The PDK used here is ASAP7 with modified .lib files: the timing, capacitance and power values were changed, while the .lef, .gds and wire RC files are unchanged. All results below are for the modified .lib, and differ from what the original PDK gives.

File: config.mk
export PLATFORM = asap7
export DESIGN_NAME = regbank_ctrl
export DESIGN_NICKNAME = d
export VERILOG_FILES = /design/src/rtl/regbank_pkg.sv /design/src/rtl/regbank_init_seq.sv /design/src/rtl/regbank_ctrl.sv
export SDC_FILE = /design/constraint.sdc
export NUM_CORES = 1
export LEC_CHECK = 0
export BC_NLDM_LIB_FILES = /design/modified/asap7sc7p5t_AO_RVT_FF_nldm_211120.lib /design/modified/asap7sc7p5t_INVBUF_RVT_FF_nldm_220122.lib /design/modified/asap7sc7p5t_OA_RVT_FF_nldm_211120.lib /design/modified/asap7sc7p5t_SIMPLE_RVT_FF_nldm_211120.lib /design/modified/asap7sc7p5t_SEQ_RVT_FF_nldm_220123.lib
export BUFFER_PORTS_ARGS = -buffer_cell BUFx2_ASAP7_75t_R
export CAP_MARGIN = 25
export CORE_AREA = 1 1 13.2 13.4
export CORNER = BC
export DETAILED_ROUTE_END_ITERATION = 8
export DIE_AREA = 0 0 14.2 14.4
export GPL_TIMING_DRIVEN = 0
export PLACE_DENSITY_LB_ADDON = 0.05
export RECOVER_POWER = 25
export SLEW_MARGIN = 0
export SYNTH_ARGS = -nofsm -noshare
export SYNTH_HDL_FRONTEND = slang
export SYNTH_HIERARCHICAL = 1
export SYNTH_MINIMUM_KEEP_SIZE = 0
export SYNTH_SLANG_ARGS = --single-unit
File: constraint.sdc
# times in ps, capacitances in fF
create_clock -name clk -period 390 [get_ports clk]
set_input_delay 117 -clock clk [delete_from_list [all_inputs] [get_ports clk]]
set_output_delay 117 -clock clk [all_outputs]
set_load 2 [all_outputs]
File: src/rtl/regbank_pkg.sv
// Shared constants and types for the register-bank write-port controller.
package regbank_pkg;

    localparam int unsigned NREGS = 32;
    localparam int unsigned AW    = 5;
    localparam int unsigned DW    = 32;

    typedef enum logic {
        ST_INIT,
        ST_RUN
    } state_e;

    typedef struct packed {
        logic          we;
        logic [AW-1:0] addr;
        logic [DW-1:0] data;
    } wreq_t;

endpackage

File: src/rtl/regbank_init_seq.sv
// Post-reset clearing sweep: walks every bank address once while enabled.
module regbank_init_seq
    import regbank_pkg::*;
#(
    parameter logic [DW-1:0] INIT_VALUE = '0
) (
    input  logic  clk,
    input  logic  rst,
    input  logic  en,
    output wreq_t req_c,
    output logic  done_c
);

    logic [AW-1:0] cnt;

    always_ff @(posedge clk or posedge rst) begin
        if (rst) begin
            cnt <= '0;
        end else if (en) begin
            cnt <= cnt + AW'(1);
        end
    end

    // done_c marks the cycle whose write is the final address of the sweep
    always_comb begin
        req_c.we   = en;
        req_c.addr = cnt;
        req_c.data = INIT_VALUE;
        done_c     = en && (cnt == AW'(NREGS - 1));
    end

endmodule

File: src/rtl/regbank_ctrl.sv
// Register-bank write-port controller: clears the bank after reset, then
// arbitrates the single write port between core writeback and the loader.
module regbank_ctrl
    import regbank_pkg::*;
#(
    parameter logic [DW-1:0] INIT_VALUE   = 32'h0000_0000,
    parameter int unsigned   STARVE_LIMIT = 4,
    parameter bit            ZERO_PROTECT = 1'b1
) (
    input  logic          clk,
    input  logic          rst,
    input  logic          core_we,
    input  logic [AW-1:0] core_waddr,
    input  logic [DW-1:0] core_wdata,
    output logic          core_stall,
    input  logic          dbg_valid,
    input  logic [AW-1:0] dbg_addr,
    input  logic [DW-1:0] dbg_data,
    output logic          dbg_ready,
    output logic          bank_we,
    output logic [AW-1:0] bank_waddr,
    output logic [DW-1:0] bank_wdata,
    output logic          init_done
);

    localparam int unsigned WCW = ($clog2(STARVE_LIMIT + 1) > 0) ? $clog2(STARVE_LIMIT + 1) : 1;

    state_e         state;
    logic [WCW-1:0] wait_cnt;
    wreq_t          init_req;
    wreq_t          win;
    logic           init_last;
    logic           starved;
    logic           gnt_dbg;
    logic           gnt_core;
    logic           blocked;

    regbank_init_seq #(
        .INIT_VALUE (INIT_VALUE)
    ) u_init_seq (
        .clk    (clk),
        .rst    (rst),
        .en     (state == ST_INIT),
        .req_c  (init_req),
        .done_c (init_last)
    );

    assign starved = (wait_cnt == WCW'(STARVE_LIMIT));

    // Same-cycle grant; the core wins unless the loader has waited long enough
    always_comb begin
        gnt_dbg    = 1'b0;
        gnt_core   = 1'b0;
        core_stall = 1'b1;
        dbg_ready  = 1'b0;
        if (!rst) begin
            if (state == ST_INIT) begin
                core_stall = core_we;
            end else begin
                gnt_dbg    = dbg_valid & (~core_we | starved);
                gnt_core   = core_we & ~gnt_dbg;
                dbg_ready  = gnt_dbg;
                core_stall = core_we & gnt_dbg;
            end
        end
    end

    always_comb begin
        win.we   = gnt_dbg | gnt_core;
        win.addr = gnt_dbg ? dbg_addr : core_waddr;
        win.data = gnt_dbg ? dbg_data : core_wdata;
        blocked  = ZERO_PROTECT && (win.addr == '0);
    end

    always_ff @(posedge clk or posedge rst) begin
        if (rst) begin
            state      <= ST_INIT;
            wait_cnt   <= '0;
            bank_we    <= 1'b0;
            bank_waddr <= '0;
            bank_wdata <= '0;
            init_done  <= 1'b0;
        end else begin
            case (state)
                ST_INIT: begin
                    bank_we    <= init_req.we;
                    bank_waddr <= init_req.addr;
                    bank_wdata <= init_req.data;
                    if (init_last) begin
                        state     <= ST_RUN;
                        init_done <= 1'b1;
                    end
                end
                default: begin
                    // Register-0 writes are acknowledged but never reach the bank
                    bank_we <= win.we & ~blocked;
                    if (win.we) begin
                        bank_waddr <= win.addr;
                        bank_wdata <= win.data;
                    end
                    if (dbg_valid && !gnt_dbg) begin
                        if (!starved) begin
                            wait_cnt <= wait_cnt + WCW'(1);
                        end
                    end else begin
                        wait_cnt <= '0;
                    end
                end
            endcase
        end
    end

endmodule

File: asap7_excerpts/config.mk
# Excerpt of asap7/config.mk
# A value set with ?= is a default, which the design's own settings replace.
export DONT_USE_CELLS          = *x1p*_ASAP7* *xp*_ASAP7*
export DONT_USE_CELLS          += SDF* ICG*
export PLACE_DENSITY ?= 0.60
export MIN_ROUTING_LAYER       ?= M2
export MIN_CLK_ROUTING_LAYER   ?= M4
export MAX_ROUTING_LAYER       ?= M7
File: asap7_excerpts/tech.lef
# Excerpt of asap7/lef/asap7_tech_1x_201209.lef
LAYER M1
  TYPE ROUTING ;
  DIRECTION VERTICAL ;
  PITCH 0.036 ;
  WIDTH 0.018 ;
END M1
LAYER M2
  TYPE ROUTING ;
  DIRECTION HORIZONTAL ;
  WIDTH 0.018 ;
  PITCH 0.045 0.036 ;
END M2
LAYER M3
  TYPE ROUTING ;
  DIRECTION VERTICAL ;
  PITCH 0.036 ;
  WIDTH 0.018 ;
END M3
LAYER M4
  TYPE ROUTING ;
  DIRECTION HORIZONTAL ;
  PITCH 0.048 ;
  WIDTH 0.024 ;
END M4
LAYER M5
  TYPE ROUTING ;
  DIRECTION VERTICAL ;
  PITCH 0.048 ;
  WIDTH 0.024 ;
END M5
LAYER M6
  TYPE ROUTING ;
  DIRECTION HORIZONTAL ;
  PITCH 0.064 ;
  WIDTH 0.032 ;
END M6
LAYER M7
  TYPE ROUTING ;
  DIRECTION VERTICAL ;
  PITCH 0.064 ;
  WIDTH 0.032 ;
  TYPE ROUTING ;
  DIRECTION VERTICAL ;
END M7
# Excerpt of asap7/lef/asap7sc7p5t_28_R_1x_220121a.lef
SITE asap7sc7p5t
  CLASS CORE ;
  SIZE 0.054 BY 0.270 ;
END asap7sc7p5t
File: asap7_excerpts/setRC.tcl
# Excerpt of asap7/setRC.tcl
# Resistance in kohm and capacitance in fF, per um of wire. Final timing uses extracted values instead.
set_layer_rc -layer M2 -resistance 4.62311E-02 -capacitance 1.84542E-01
set_layer_rc -layer M3 -resistance 3.63251E-02 -capacitance 1.53955E-01
set_layer_rc -layer M4 -resistance 2.03083E-02 -capacitance 1.89434E-01
set_layer_rc -layer M5 -resistance 1.93005E-02 -capacitance 1.71593E-01
set_layer_rc -layer M6 -resistance 1.18619E-02 -capacitance 1.76146E-01
set_layer_rc -layer M7 -resistance 1.25311E-02 -capacitance 1.47030E-01
set_wire_rc -signal -resistance 3.23151E-02 -capacitance 1.73323E-01
set_wire_rc -clock -resistance 5.13971E-02 -capacitance 1.44549E-01
File: asap7_excerpts/modified/cells.lib
/* modified .lib: these are not the original PDK's values */
/* Excerpt of the modified library that the flow read. It holds, for a selection of cell families,
   the type with the most total area after synthesis of run 1. Some cells of the worst setup path
   after synthesis of run 1 are included. Some of that path's arcs have their delay table, with only
   the index points near the path's slews and loads. Of an arc's conditions, only those that set its
   delay on the path are kept. Further tables are examples, with their first few index points only.
   All files have the units and conditions of the first. Other cells, attributes and tables are
   omitted. */
/* /design/modified/asap7sc7p5t_AO_RVT_FF_nldm_211120.lib (modified) */
library (asap7sc7p5t_AO_RVT_FF_nldm_211120) {
  delay_model : table_lookup;
  capacitive_load_unit (1,ff);
  leakage_power_unit : "1pW";
  time_unit : "1ps";
  voltage_unit : "1V";
  input_threshold_pct_fall : 50;
  input_threshold_pct_rise : 50;
  nom_voltage : 0.77;
  output_threshold_pct_fall : 50;
  output_threshold_pct_rise : 50;
  slew_lower_threshold_pct_fall : 10;
  slew_lower_threshold_pct_rise : 10;
  slew_upper_threshold_pct_fall : 90;
  slew_upper_threshold_pct_rise : 90;
  lu_table_template (delay_template_7x7_x1) {
    variable_1 : input_net_transition;
    variable_2 : total_output_net_capacitance;
  }
  power_lut_template (power_template_7x7_x1) {
    variable_1 : input_transition_time;
    variable_2 : total_output_net_capacitance;
  }
  cell (AO22x1_ASAP7_75t_R) {
    area : 0.13122;
    leakage_power () {
      value : 61.8147;
    }
    pin (Y) {
      direction : output;
      function : "(A1 * A2) + (B1 * B2)";
      internal_power () {
        related_pin : "B2";
        when : "(!A1 * !A2 * B1)";
        rise_power (power_template_7x7_x1) {
          index_1 ("5, 10");
          index_2 ("0.72, 1.44, 2.88");
          values ( \
            "0.109969, 0.114466, 0.119345", \
            "0.106238, 0.110473, 0.11541" \
          );
        }
      }
    }
    pin (A1) {
      direction : input;
      capacitance : 0.303038;
    }
    pin (A2) {
      direction : input;
      capacitance : 0.329298;
    }
    pin (B1) {
      direction : input;
      capacitance : 0.320825;
    }
    pin (B2) {
      direction : input;
      capacitance : 0.340274;
    }
  }
  cell (AO32x2_ASAP7_75t_R) {
    area : 0.13122;
    pin (Y) {
      direction : output;
      function : "(A1 * A2 * A3) + (B1 * B2)";
      timing () {
        related_pin : "A3";
        timing_sense : positive_unate;
        timing_type : combinational;
        when : "(A1 * A2 * B1 * !B2)";
        cell_fall (delay_template_7x7_x1) {
          index_1 ("5, 10");
          index_2 ("2.88, 5.76");
          values ( \
            "27.0323, 31.2571", \
            "28.1175, 32.3391" \
          );
        }
      }
    }
    pin (A1) {
      direction : input;
      capacitance : 0.410203;
    }
    pin (A2) {
      direction : input;
      capacitance : 0.342767;
    }
    pin (A3) {
      direction : input;
      capacitance : 0.377567;
    }
    pin (B1) {
      direction : input;
      capacitance : 0.355772;
    }
    pin (B2) {
      direction : input;
      capacitance : 0.323851;
    }
  }
}
/* /design/modified/asap7sc7p5t_INVBUF_RVT_FF_nldm_220122.lib (modified) */
library (asap7sc7p5t_INVBUF_RVT_FF_nldm_211120) {
  lu_table_template (delay_template_7x7_x1) {
    variable_1 : input_net_transition;
    variable_2 : total_output_net_capacitance;
  }
  power_lut_template (power_template_7x7_x1) {
    variable_1 : input_transition_time;
    variable_2 : total_output_net_capacitance;
  }
  cell (BUFx2_ASAP7_75t_R) {
    area : 0.0729;
    leakage_power () {
      value : 44.3591;
    }
    pin (Y) {
      direction : output;
      function : "A";
      internal_power () {
        related_pin : "A";
        rise_power (power_template_7x7_x1) {
          index_1 ("5, 10, 20");
          index_2 ("1.44, 2.88");
          values ( \
            "0.184752, 0.193183", \
            "0.179222, 0.186563", \
            "0.174526, 0.179655" \
          );
        }
      }
    }
    pin (A) {
      direction : input;
      capacitance : 0.467404;
    }
  }
  cell (BUFx6f_ASAP7_75t_R) {
    area : 0.1458;
    pin (Y) {
      direction : output;
      function : "A";
      timing () {
        related_pin : "A";
        timing_sense : positive_unate;
        timing_type : combinational;
        cell_fall (delay_template_7x7_x1) {
          index_1 ("10, 20");
          index_2 ("2.88, 5.76, 11.52");
          values ( \
            "12.2959, 13.7854, 16.3254", \
            "15.1254, 16.6379, 19.1314" \
          );
        }
      }
    }
    pin (A) {
      direction : input;
      capacitance : 1.07986;
    }
  }
  cell (INVx1_ASAP7_75t_R) {
    area : 0.04374;
    leakage_power () {
      value : 28.3761;
    }
    pin (Y) {
      direction : output;
      function : "!A";
      timing () {
        related_pin : "A";
        timing_sense : negative_unate;
        timing_type : combinational;
        cell_rise (delay_template_7x7_x1) {
          index_1 ("5, 10");
          index_2 ("0.72, 1.44");
          values ( \
            "4.83918, 6.67921", \
            "6.21629, 8.24607" \
          );
        }
      }
    }
    pin (A) {
      direction : input;
      capacitance : 0.724739;
    }
  }
}
/* /design/modified/asap7sc7p5t_OA_RVT_FF_nldm_211120.lib (modified) */
library (asap7sc7p5t_OA_RVT_FF_nldm_211120) {
  lu_table_template (delay_template_7x7_x1) {
    variable_1 : input_net_transition;
    variable_2 : total_output_net_capacitance;
  }
  cell (OAI22x1_ASAP7_75t_R) {
    area : 0.1458;
    leakage_power () {
      value : 50.4328;
    }
    pin (Y) {
      direction : output;
      function : "(!A1 * !A2) + (!B1 * !B2)";
      timing () {
        related_pin : "A1";
        timing_sense : negative_unate;
        timing_type : combinational;
        cell_rise (delay_template_7x7_x1) {
          index_1 ("5, 10");
          index_2 ("0.72, 1.44");
          values ( \
            "4.59711, 5.82548", \
            "5.276, 6.50076" \
          );
        }
      }
    }
    pin (A1) {
      direction : input;
      capacitance : 1.10183;
    }
    pin (A2) {
      direction : input;
      capacitance : 1.22837;
    }
    pin (B1) {
      direction : input;
      capacitance : 1.01604;
    }
    pin (B2) {
      direction : input;
      capacitance : 1.14932;
    }
  }
}
/* /design/modified/asap7sc7p5t_SIMPLE_RVT_FF_nldm_211120.lib (modified) */
library (asap7sc7p5t_SIMPLE_RVT_FF_nldm_250407) {
  lu_table_template (delay_template_7x7) {
    variable_1 : input_net_transition;
    variable_2 : total_output_net_capacitance;
  }
  cell (AND2x2_ASAP7_75t_R) {
    area : 0.08748;
    pin (Y) {
      direction : output;
      function : "(A * B)";
      timing () {
        related_pin : "B";
        timing_sense : positive_unate;
        timing_type : combinational;
        cell_fall (delay_template_7x7) {
          index_1 ("5, 10");
          index_2 ("1.44, 2.88, 5.76");
          values ( \
            "10.3078, 11.9677, 14.7948", \
            "11.5229, 13.183, 16.0127" \
          );
        }
      }
    }
    pin (A) {
      direction : input;
      capacitance : 0.559872;
    }
    pin (B) {
      direction : input;
      capacitance : 0.571241;
    }
  }
  cell (AND3x1_ASAP7_75t_R) {
    area : 0.08748;
    cell_leakage_power : 41.2687;
    leakage_power () {
      value : 41.2687;
    }
    pin (Y) {
      direction : output;
      function : "(A * B * C)";
    }
    pin (A) {
      direction : input;
      capacitance : 0.646789;
    }
    pin (B) {
      direction : input;
      capacitance : 0.606323;
    }
    pin (C) {
      direction : input;
      capacitance : 0.638963;
    }
  }
  cell (NAND2x2_ASAP7_75t_R) {
    area : 0.1458;
    cell_leakage_power : 100.772;
    leakage_power () {
      value : 100.772;
    }
    pin (Y) {
      direction : output;
      function : "(!A) + (!B)";
      timing () {
        related_pin : "A";
        timing_sense : negative_unate;
        timing_type : combinational;
        cell_rise (delay_template_7x7) {
          index_1 ("5, 10, 20");
          index_2 ("1.44, 2.88");
          values ( \
            "7.54819, 9.52547", \
            "9.16165, 11.1509", \
            "11.9807, 14.3618" \
          );
        }
      }
    }
    pin (A) {
      direction : input;
      capacitance : 2.01513;
    }
    pin (B) {
      direction : input;
      capacitance : 2.13289;
    }
  }
  cell (NOR2x1_ASAP7_75t_R) {
    area : 0.08748;
    cell_leakage_power : 24.3126;
    leakage_power () {
      value : 24.3126;
    }
    pin (Y) {
      direction : output;
      function : "(!A * !B)";
      timing () {
        related_pin : "A";
        timing_sense : negative_unate;
        timing_type : combinational;
        cell_rise (delay_template_7x7) {
          index_1 ("5, 10");
          index_2 ("0.72, 1.44");
          values ( \
            "6.79579, 8.68784", \
            "8.01646, 9.9689" \
          );
        }
      }
    }
    pin (A) {
      direction : input;
      capacitance : 0.762608;
    }
    pin (B) {
      direction : input;
      capacitance : 0.772933;
    }
  }
  cell (OR2x2_ASAP7_75t_R) {
    area : 0.08748;
    pin (Y) {
      direction : output;
      function : "(A) + (B)";
      timing () {
        related_pin : "B";
        timing_sense : positive_unate;
        timing_type : combinational;
        cell_fall (delay_template_7x7) {
          index_1 ("5, 10");
          index_2 ("1.44, 2.88");
          values ( \
            "14.6025, 16.8051", \
            "15.9441, 18.1506" \
          );
        }
      }
    }
    pin (A) {
      direction : input;
      capacitance : 0.591343;
    }
    pin (B) {
      direction : input;
      capacitance : 0.589203;
    }
  }
  cell (OR4x1_ASAP7_75t_R) {
    area : 0.10206;
    cell_leakage_power : 34.145;
    leakage_power () {
      value : 34.145;
    }
    pin (Y) {
      direction : output;
      function : "(A) + (B) + (C) + (D)";
    }
    pin (A) {
      direction : input;
      capacitance : 0.676638;
    }
    pin (B) {
      direction : input;
      capacitance : 0.632054;
    }
    pin (C) {
      direction : input;
      capacitance : 0.630704;
    }
    pin (D) {
      direction : input;
      capacitance : 0.649356;
    }
  }
  cell (TIEHIx1_ASAP7_75t_R) {
    area : 0.04374;
    cell_leakage_power : 0.596744;
    leakage_power () {
      value : 0.596744;
    }
    pin (H) {
      direction : output;
      function : "1";
    }
  }
  cell (XNOR2x1_ASAP7_75t_R) {
    area : 0.17496;
    cell_leakage_power : 78.157;
    leakage_power () {
      value : 78.157;
    }
    pin (Y) {
      direction : output;
      function : "(A * B) + (!A * !B)";
      timing () {
        related_pin : "A";
        timing_sense : non_unate;
        timing_type : combinational;
        cell_rise (delay_template_7x7) {
          index_1 ("5, 10");
          index_2 ("0.72, 1.44");
          values ( \
            "5.18938, 6.576", \
            "6.28709, 7.64757" \
          );
        }
      }
    }
    pin (A) {
      direction : input;
      capacitance : 1.46266;
    }
    pin (B) {
      direction : input;
      capacitance : 1.47834;
    }
  }
}
/* /design/modified/asap7sc7p5t_SEQ_RVT_FF_nldm_220123.lib (modified) */
library (asap7sc7p5t_SEQ_RVT_FF_nldm_220123) {
  lu_table_template (delay_template_7x7) {
    variable_1 : input_net_transition;
    variable_2 : total_output_net_capacitance;
  }
  power_lut_template (passive_power_template_7x1) {
    variable_1 : input_transition_time;
  }
  cell (DFFASRHQNx1_ASAP7_75t_R) {
    area : 0.37908;
    leakage_power () {
      value : 137.283;
    }
    pin (QN) {
      direction : output;
      function : "IQN";
      timing () {
        related_pin : "CLK";
        timing_sense : non_unate;
        timing_type : rising_edge;
        cell_rise (delay_template_7x7) {
          index_1 ("5, 10");
          index_2 ("0.72, 1.44, 2.88");
          values ( \
            "37.6828, 41.2853, 47.2315", \
            "39.2282, 42.841, 48.7901" \
          );
        }
      }
    }
    pin (CLK) {
      direction : input;
      capacitance : 0.437742;
      internal_power () {
        when : "(!D * !RESETN * !SETN * !QN)";
        rise_power (passive_power_template_7x1) {
          index_1 ("5, 10, 20");
          values ( \
            "0.291015, 0.286804, 0.282726" \
          );
        }
      }
    }
    pin (D) {
      direction : input;
      capacitance : 0.542383;
    }
    pin (RESETN) {
      direction : input;
      capacitance : 0.698531;
    }
    pin (SETN) {
      direction : input;
      capacitance : 1.01308;
    }
    ff (IQN,IQNN) {
      clear : "!SETN";
      clocked_on : "CLK";
      next_state : "!D";
      preset : "!RESETN";
    }
  }
}
# results with the modified .lib
Cells and area after synthesis of run 1, for the excerpt's cell types
{"cell_type": "DFFASRHQNx1", "n": 48, "area_um2": 18.196}
{"cell_type": "AO22x1", "n": 31, "area_um2": 4.068}
{"cell_type": "BUFx2", "n": 50, "area_um2": 3.645}
{"cell_type": "AND3x1", "n": 38, "area_um2": 3.324}
{"cell_type": "INVx1", "n": 57, "area_um2": 2.493}
{"cell_type": "BUFx6f", "n": 6, "area_um2": 0.875}
{"cell_type": "OAI22x1", "n": 5, "area_um2": 0.729}
{"cell_type": "XNOR2x1", "n": 2, "area_um2": 0.350}
{"cell_type": "OR4x1", "n": 3, "area_um2": 0.306}
{"cell_type": "NAND2x2", "n": 2, "area_um2": 0.292}
{"cell_type": "AND2x2", "n": 3, "area_um2": 0.262}
{"cell_type": "NOR2x1", "n": 3, "area_um2": 0.262}
{"cell_type": "OR2x2", "n": 3, "area_um2": 0.262}
{"cell_type": "AO32x2", "n": 1, "area_um2": 0.131}
{"cell_type": "TIEHIx1", "n": 2, "area_um2": 0.087}
{"cell_type": "types not in the excerpt (16)", "n": 100, "area_um2": 10.046}
{"cell_type": "total", "n": 354, "area_um2": 45.329}

Cell delays on the worst setup path before layout of run 1
No wires, ideal clock.
{"block": "synth_path_start", "path_type": "input -> output", "input_arrival_ps": 117.0}
{"cell_type": "AND2x2", "pins": "B -> Y", "edges": "fall -> fall", "in_slew_ps": 0.0, "fanout": 1, "load_fF": 0.37, "arc_delay_ps": 7.9}
{"cell_type": "AO32x2", "pins": "A3 -> Y", "edges": "fall -> fall", "in_slew_ps": 3.9, "fanout": 3, "load_fF": 3.68, "arc_delay_ps": 28.0}
{"cell_type": "BUFx6f", "pins": "A -> Y", "edges": "fall -> fall", "in_slew_ps": 14.6, "fanout": 10, "load_fF": 8.68, "arc_delay_ps": 16.4}
{"cell_type": "BUFx6f", "pins": "A -> Y", "edges": "fall -> fall", "in_slew_ps": 10.0, "fanout": 10, "load_fF": 6.23, "arc_delay_ps": 14.0}
{"cell_type": "OR2x2", "pins": "B -> Y", "edges": "fall -> fall", "in_slew_ps": 8.0, "fanout": 1, "load_fF": 0.46, "arc_delay_ps": 13.9}
{"cell_type": "AO21x1", "pins": "A2 -> Y", "edges": "fall -> fall", "in_slew_ps": 5.1, "fanout": 1, "load_fF": 2.00, "arc_delay_ps": 15.6}
{"block": "synth_capture", "arrival_time_ps": 212.8, "required_ps": 273.0, "slack_ps": 60.2}

# results with the modified .lib
==> run summary, run 1 <==
Slew Limit Fails -> 0
Power density over cell area -> 6380 nW/um2
Crit path cell chain -> BUFx2, AND2x2, AO32x2, BUFx6f, BUFx6f, OR2x2, AO21x1, BUFx2
Compound-gate portion of the synthesized area -> 29.9%
Largest net degree at the start of global routing -> 53
Final setup TNS -> 0 ps
Ys async rst share -> 100%
Post-CTS setup buffer count -> 0
DR iter-0 viols -> 47
Netlist cell types -> 31
Worst Setup End Kind -> output pin
Synthesized area per cell -> 0.128 um2
Number of setup violations in the final report -> 0
Vias/cell -> 5.88
CTS buffer count -> 5
Worst Path Required -> 273 ps
Worst-Skew Late Latency -> 40 ps
M2 Use GR -> 15.3%
DR pass1 iterations -> 4
Total congestion overflow -> 0
Vias -> 3804
Status -> complete, no violations
Placed insts -> 639
Clock sinks -> 48
Worst Skew -> 2.54 ps
Cell Rows -> 45
Pleak -> 18.5 nW
Largest family of logic cells by synthesized area -> compound AO/OA/AOI/OAI gates
DRT antenna net count -> 0
Peak supply drop -> 1.72 mV
CTS Hold Bufs -> 0
Core Area -> 148 um2
Total GRT Usage -> 7.21%
Die ar. -> 204 um2
Data arrival, critical path -> 250 ps
Mapped Cells -> 354
Final Util -> 41.1%
Layout Area Growth over Synthesis -> 33.9%
# diodes -> 0
DP HPWL -> 877 um
# nets final -> 634
M3 usage -> 14.0%
Crit path launch type -> input port
Synth Cell Area -> 45.3 um2
Final wirelength -> 1.19 mm
Crit path max fanout -> 10
CP max stage cell -> AO32x2
Synthesized-area fraction occupied by adder cells -> 0%
GPL Wtd Cong -> 0.528
Part of the cycle the worst path needs -> 94.0%
Die height -> 14.4 um
Synth top area share -> 40.1%
I/O pins -> 119
DRC -> 0
Area leader, netlist -> DFFASRHQNx1
Number of gates resized after cts -> 0
M4 global-route usage -> 2.93%
RSZ-0062 raised after global routing -> no
Simple-gate area share of the yosys netlist -> 11.7%
Primary FF master, synth -> DFFASRHQNx1
Slowest stage delay, CP -> 29 ps
Synth Warn # -> 33
Port bufs -> 118
Yosys reg bits -> 48
Root buf cell -> BUFx4
Fraction of layout cells with a size suffix above 1 -> 41.8%
CTS tree -> built
Die Width -> 14.2 um
Min-Delay Path Depth -> 1
Final Hold Fails -> 0
Worst R2R Path Depth -> 6
WL/cell -> 1.84 um
Vias in the first global route -> 3773
Htree depth -> 2
Clock Tree Buf Depth -> 2
Max Cap Viol -> 0
Slew headroom -> 55.0%
Global route hottest layer -> M2
Global-route wire length before repair -> 1.83 mm
Final non-filler cell total -> 647
Initial cell density of the core -> 30.7%
Worst-path clk slew -> 17 ps
Worst slew pin tran -> 144 ps
Worst Path Class, Setup -> in -> out
Cells taking the most area after synthesis -> DFFASRHQNx1, AO22x1, AO21x1
Hold Path Class -> reg -> reg
Seq/Total Area, Yosys -> 40.1%
Xor/xnor share of the synthesized area -> 1.48%
Top achievable clock speed -> 2730 MHz
Period minus WS final -> 367 ps
R2r setup slk -> 190 ps
==> state kept, by name, indices dropped and copies added, names as in the netlist <==
name / flops
bank_waddr: 5
bank_wdata: 32
bank_we: 1
init_done: 1
state: 1
u_init_seq/cnt: 5
wait_cnt: 3
==> stage by stage <==
| step | hold WS, ps | total power [mW] | area (um2) | setup WS, ps |
|---|---|---|---|---|
| after floorplan | 37.4 | 0.253 | 48.7 | 60.2 |
| after global placement | 39.4 | 0.299 | 59.9 | 23.6 |
| after detailed placement | 39.6 | 0.300 | 59.9 | 23.7 |
| after CTS | 39.9 | 0.393 | 60.7 | 23.3 |
| after global routing | 41.6 | 0.407 | 60.7 | 19.6 |
| final | 39.6 | 0.387 | 60.7 | 23.3 |
==> final cells by class <==
type | instances | area, um2
fill | 858 | 86.9
sequential | 48 | 18.2
tap | 90 | 2.62
multi-input combinational | 185 | 19.5
tie | 80 | 3.50
buffer | 60 | 4.88
inverter | 58 | 2.58
clock buffer | 8 | 0.773
timing repair buffer | 118 | 8.60
==> layer usage <==
layer / vias up / wire length (um)
M3: 213 / 552
M2: 2027 / 451
M5: 0 / 78
M6: 0 / 0
M7: - / 0
M1: 1491 / -
M4: 73 / 110
==> synth_stat cells, drive strengths merged (2+ instances only) <==
master	count
NOR2	3
OAI22	5
OR3	3
TIEHI	2
OA211	2
OA21	2
AND3	38
XNOR2	4
AO22	31
DFFASRHQN	48
AOI211	5
BUF	60
AND2	3
OR2	3
OR4	3
AO21	72
AO32	5
NAND2	3
INV	58
==> path summary, 6_finish.rpt <==
path | start | end
setup / recovery | dbg_valid | core_stall
hold / removal | u_init_seq/cnt[3] | u_init_seq/cnt[3]
setup reg to reg | state | bank_wdata[15]
hold reg to reg | u_init_seq/cnt[3] | u_init_seq/cnt[3]
max in group asynchronous | rst | bank_wdata[7]
min in group asynchronous | rst | u_init_seq/cnt[0]
==> critical path, delay by kind of cell <==
family / cells / cell delay, ps
buffers and inverters: 4 / 61
AOI/OAI and AO/OA: 2 / 41
and+or+nand+nor: 2 / 27
==> cell usage in the layout, fill, tap and decap left out <==
| cell type | n |
|---|---|
| BUFx2 | 171 |
| AOI211x1 | 5 |
| NOR2x1 | 3 |
| BUFx4f | 2 |
| NAND2x2 | 2 |
| BUFx3 | 2 |
| AO21x2 | 30 |
| OR4x1 | 3 |
| AND4x2 | 1 |
| BUFx4 | 5 |
| OR5x1 | 1 |
| TIELOx1 | 32 |
| INVx4 | 1 |
| DFFASRHQNx1 | 48 |
| XNOR2x2 | 2 |
| AND2x2 | 3 |
| TIEHIx1 | 48 |
| NAND2x1 | 1 |
| OA211x2 | 2 |
| AO32x2 | 1 |
| OA21x2 | 2 |
| AO32x1 | 4 |
| INVx1 | 57 |
| OAI22x1 | 5 |
| AO21x1 | 42 |
| OAI21x1 | 1 |
| XNOR2x1 | 2 |
| AO22x1 | 31 |
| BUFx6f | 6 |
| AND3x1 | 38 |
| OR2x2 | 3 |
| OR3x1 | 3 |
==> power breakdown <==
group          leakage (nW)  internal [mW]  switching [mW]
sequential             3.94          0.146         0.00750
clock                 0.283         0.0358          0.0556
combinational          14.3         0.0739          0.0682
==> cells by family (layout without fill, tap and decap cells) <==
kind of cell | count (synthesis) | after routing
AO/OA/AOI/OAI | 123 | 123
buffers and inverters | 118 | 244
AND/OR/NAND/NOR | 58 | 58
flip-flops | 48 | 48
XOR/XNOR | 4 | 4
other | 3 | 80
Note: power is estimated with default switching activity, not from simulation.
==> run 2, diff against run 1 <==
- CAP_MARGIN: 25 -> 30
- CORE_AREA: 1 1 13.2 13.4 -> 1 1 11.2 11.4
- CTS_CLUSTER_DIAMETER: not set -> 10
- DIE_AREA: 0 0 14.2 14.4 -> 0 0 12.2 12.4
# results with the modified .lib
==> run summary, run 2 (same netlist as run 1, synthesis figures left out) <==
Status -> complete, no violations
Most common cell after layout, fill and taps aside -> BUFx2
# diodes -> 0
Top achievable clock speed -> 2740 MHz
DRC -> 0
Power density over cell area -> 6180 nW/um2
Worst R2R Path Depth -> 6
Global-route wire length before repair -> 1.68 mm
Max Cap Viol -> 0
DR iter-0 viols -> 100
Largest Register -> bank_wdata
Root buf cell -> BUFx2
Worst-Skew Late Latency -> 37 ps
RSZ-0062 raised after global routing -> no
Clock sinks -> 48
Total congestion overflow -> 0
Leading cell types in the layout, fill and taps excluded -> BUFx2, INVx1, DFFASRHQNx1, TIEHIx1, AO21x1
Post-CTS setup buffer count -> 0
Largest registers -> bank_wdata (32), bank_waddr (5), u_init_seq/cnt (5)
Number of gates resized after cts -> 0
Min-Delay Path Depth -> 1
Data arrival, critical path -> 249 ps
CTS buffer count -> 5
WL/cell -> 1.68 um
Crit path from -> dbg_valid
DP HPWL -> 813 um
Core Area -> 104 um2
Fraction of layout cells with a size suffix above 1 -> 41.8%
Largest net degree at the start of global routing -> 53
Peak supply drop -> 2.02 mV
Number of setup violations in the final report -> 0
Total GRT Usage -> 8.66%
Initial cell density of the core -> 43.5%
Final Hold Fails -> 0
Port bufs -> 118
Slew Limit Fails -> 0
Final setup TNS -> 0 ps
Post-layout power -> 0.371 mW
# nets final -> 634
Worst slew pin tran -> 138 ps
Worst-path clk slew -> 25 ps
Pleak -> 18.4 nW
Part of the cycle the worst path needs -> 93.7%
GPL Wtd Cong -> 0.514
Vias in the first global route -> 3639
Slew headroom -> 56.8%
CTS tree -> built
Worst Path Required -> 273 ps
Die height -> 12.4 um
Cell Rows -> 38
Vias/cell -> 5.93
Die Width -> 12.2 um
Final wirelength -> 1.06 mm
Worst Setup End Kind -> output pin
Layout Area Growth over Synthesis -> 32.6%
Hold Crit Start -> u_init_seq/cnt[3]
Max reg flops -> 32
DRT antenna net count -> 0
Hold Path Class -> reg -> reg
CTS Hold Bufs -> 0
DR pass1 iterations -> 4
I/O pins -> 119
Vias -> 3752
Crit path launch type -> input port
Die ar. -> 151 um2
Period minus WS final -> 366 ps
Worst Skew -> 4.09 ps
Worst r2r src -> state
Crit path max fanout -> 10
Clock Tree Buf Depth -> 2
Worst Path Class, Setup -> in -> out
Htree depth -> 2
run 2: changes by cell type in the layout (fill, tap and decap cells not counted), sizes merged:
cell / delta
INV: +2
BUF: -2
run 2: critical path: stages:
cell	delay, ps
BUFx2	14
AND2x2	11
AO32x2	29
BUFx6f	18
BUFx6f	15
OR2x2	16
AO21x1	12
BUFx2	14
run 2: area by class of cell:
class	instances	area [um2]
Buffer	60	4.88
Clock buffer	6	0.481
Clock inverter	2	0.117
Fill cell	618	44.1
Inverter	58	2.58
Multi-Input combinational cell	185	19.5
Sequential cell	48	18.2
Tap cell	76	2.22
Tie cell	80	3.50
Timing Repair Buffer	118	8.60
run 2: through the flow:
step | cells | area (um2) | worst slack (ps) | util [%] | hold slack (ps)
floorplan | 431 | 48.7 | 60.2 | - | 37.4
global route | 633 | 60.1 | 19.9 | 57.7 | 41.0
global placement | 625 | 59.5 | 25.5 | 57.1 | 39.1
finish | 633 | 60.1 | 24.4 | 57.7 | 39.9
detailed placement | 625 | 59.5 | 25.1 | 57.1 | 39.6
CTS | 633 | 60.1 | 24.6 | 57.7 | 40.1
run 2: worst paths after layout:
kind                                          end  slack, ps
worst min-delay path            u_init_seq/cnt[3]         40
worst max register to register     bank_wdata[15]        191
max in group asynchronous          bank_wdata[16]        220
worst min register to register  u_init_seq/cnt[3]         40
worst max-delay path                   core_stall         24
min in group asynchronous       u_init_seq/cnt[4]         81
run 2: where the power goes:
group	switching, mW	total [mW]	internal (mW)
Sequential	0.00740	0.153	0.146
Combinational	0.0677	0.142	0.0739
Clock	0.0551	0.0767	0.0216
run 2: layer usage:
metal / track usage, % / vias up / wire length [um]
M1: - / 1489 / -
M4: 2.68 / 75 / 89
M6: 0 / 0 / 0
M7: 0 / - / 0
M3: 17.9 / 241 / 518
M2: 18.9 / 1947 / 395
M5: 2.91 / 0 / 61
==> run 3, diff against run 2 <==
- CTS_BUF_LIST: not set -> BUFx16f_ASAP7_75t_R
# results with the modified .lib
==> run summary, run 3 (same netlist as run 1, synthesis figures left out) <==
Worst Path Class, Setup -> in -> out
Worst Setup End Kind -> output pin
Slowest stage delay, CP -> 29 ps
DR iter-0 viols -> 79
Initial cell density of the core -> 43.5%
FILL cells -> 614
Max Cap Viol -> 0
Fraction of layout cells with a size suffix above 1 -> 41.7%
Die Width -> 12.2 um
Status -> complete, no violations
# diodes -> 0
Net Switching -> 0.140 mW
Largest registers -> bank_wdata (32), bank_waddr (5), u_init_seq/cnt (5)
Post-layout power -> 0.460 mW
Max reg flops -> 32
Period minus WS final -> 366 ps
Worst Path Required -> 273 ps
Worst-path clk slew -> 8 ps
WL/cell -> 1.69 um
Top achievable clock speed -> 2730 MHz
# nets final -> 634
CTS buffer count -> 5
CTS tree -> built
Final Hold Fails -> 0
Total area of sequential cells -> 18.2 um2
Root buf cell -> BUFx16f
Combinational cell fraction of total power -> 30.8%
DP HPWL -> 813 um
RSZ-0062 raised after global routing -> no
Worst-Skew Late Latency -> 29 ps
Placed insts -> 625
Net Sw Frac -> 30.4%
Vias/cell -> 5.97
I/O pins -> 119
CP max stage cell -> AO32x2
Multi-input combinational cell area -> 19.5 um2
Pint -> 0.320 mW
Slew headroom -> 56.9%
Total GRT Usage -> 8.72%
Final wirelength -> 1.07 mm
Power density over cell area -> 7510 nW/um2
Hold Path End -> u_init_seq/cnt[3]
Die height -> 12.4 um
Largest net degree at the start of global routing -> 53
Clock Power Share -> 35.5%
Most common cell after layout, fill and taps aside -> BUFx2
Final non-filler cell total -> 633
Vias in the first global route -> 3623
Final setup TNS -> 0 ps
Hold Crit Start -> u_init_seq/cnt[3]
DRT antenna net count -> 0
Leading cell types in the layout, fill and taps excluded -> BUFx2, INVx1, DFFASRHQNx1, TIEHIx1, AO21x1
FF-to-FF End -> bank_wdata[15]
Vias -> 3776
Worst R2R Path Depth -> 6
Clock Tree Buf Depth -> 2
Crit path max fanout -> 10
DR pass1 iterations -> 2
Port bufs -> 118
Peak supply drop -> 3.24 mV
Post-CTS setup buffer count -> 0
Tightest hold margin -> 39.6 ps
Crit path cell chain -> BUFx2, AND2x2, AO32x2, BUFx6f, BUFx6f, OR2x2, AO21x1, BUFx2
Part of the cycle the worst path needs -> 93.8%
Largest Register -> bank_wdata
R2r setup slk -> 192 ps
Data arrival, critical path -> 249 ps
DRC -> 0
Core Area -> 104 um2
GPL Wtd Cong -> 0.514
Total congestion overflow -> 0
Crit path launch type -> input port
Die ar. -> 151 um2
Global-route wire length before repair -> 1.69 mm
Number of gates resized after cts -> 0
Worst Skew -> 2.58 ps
Sequential power share -> 33.7%
Number of setup violations in the final report -> 0
Slew Limit Fails -> 0
CTS Hold Bufs -> 0
Layout Area Growth over Synthesis -> 35.2%
Min-Delay Path Depth -> 1
Pleak -> 19.1 nW
Worst r2r src -> state
Worst slew pin tran -> 138 ps
Htree depth -> 2
Hold Path Class -> reg -> reg
Cell Rows -> 38
Clock sinks -> 48
run 3: changes by cell type in the layout (fill, tap and decap cells not counted):
cell / before / now
BUFx16f: 0 / 5
BUFx2: 174 / 169
BUFx4f: 2 / 1
INVx1: 57 / 58
run 3: how the worst max path moves through the flow:
stage,from,to,slack (ps),depth (start not counted)
finish,dbg_valid,core_stall,24,8
global route,dbg_valid,core_stall,20,8
CTS,dbg_valid,core_stall,24,8
floorplan,dbg_valid,core_stall,60,6
global placement,dbg_valid,core_stall,25,8
detailed placement,dbg_valid,core_stall,25,8
run 3: area by class of cell:
type | count | area share [%]
Clock inverter | 3 | 0.262
Multi-Input combinational cell | 185 | 31.9
Inverter | 58 | 4.21
Timing Repair Buffer | 118 | 14.0
Clock buffer | 5 | 2.62
Tap cell | 76 | 3.62
Sequential cell | 48 | 29.7
Buffer | 60 | 7.97
Tie cell | 80 | 5.71
run 3: routing by layer:
layer | part of all wire [%] | global-route usage [%] | vias to the layer above | wire length [um]
M7 | 0 | 0 | - | 0
M6 | 0 | 0 | 0 | 0
M5 | 6.4 | 3.32 | 0 | 68
M4 | 8.6 | 2.74 | 80 | 92
M3 | 48 | 17.8 | 227 | 509
M2 | 37 | 18.9 | 1981 | 397
M1 | - | - | 1488 | -
run 3: power groups by stage:
stage	Clock (mW)	Combinational, mW	Sequential [mW]
2_1_floorplan	0	0.0971	0.156
3_3_place_gp	0	0.141	0.157
3_5_place_dp	0	0.142	0.157
4_1_cts	0.166	0.143	0.155
5_1_grt	0.171	0.150	0.156
6_report	0.164	0.142	0.155
run 3: worst max-delay path: cells and delay by family:
| family | cells | cell delay (ps) |
|---|---|---|
| compound gates | 2 | 41 |
| simple gates | 2 | 27 |
| buf+inv | 4 | 61 |
run 3: per-stage QoR:
stage / setup WS (ps) / util, % / area [um2]
2_1_floorplan: 60.2 / - / 48.7
3_3_place_gp: 25.5 / 57.1 / 59.5
3_5_place_dp: 25.1 / 57.1 / 59.5
4_1_cts: 24.3 / 58.8 / 61.3
5_1_grt: 19.6 / 58.8 / 61.3
6_report: 24.1 / 58.8 / 61.3
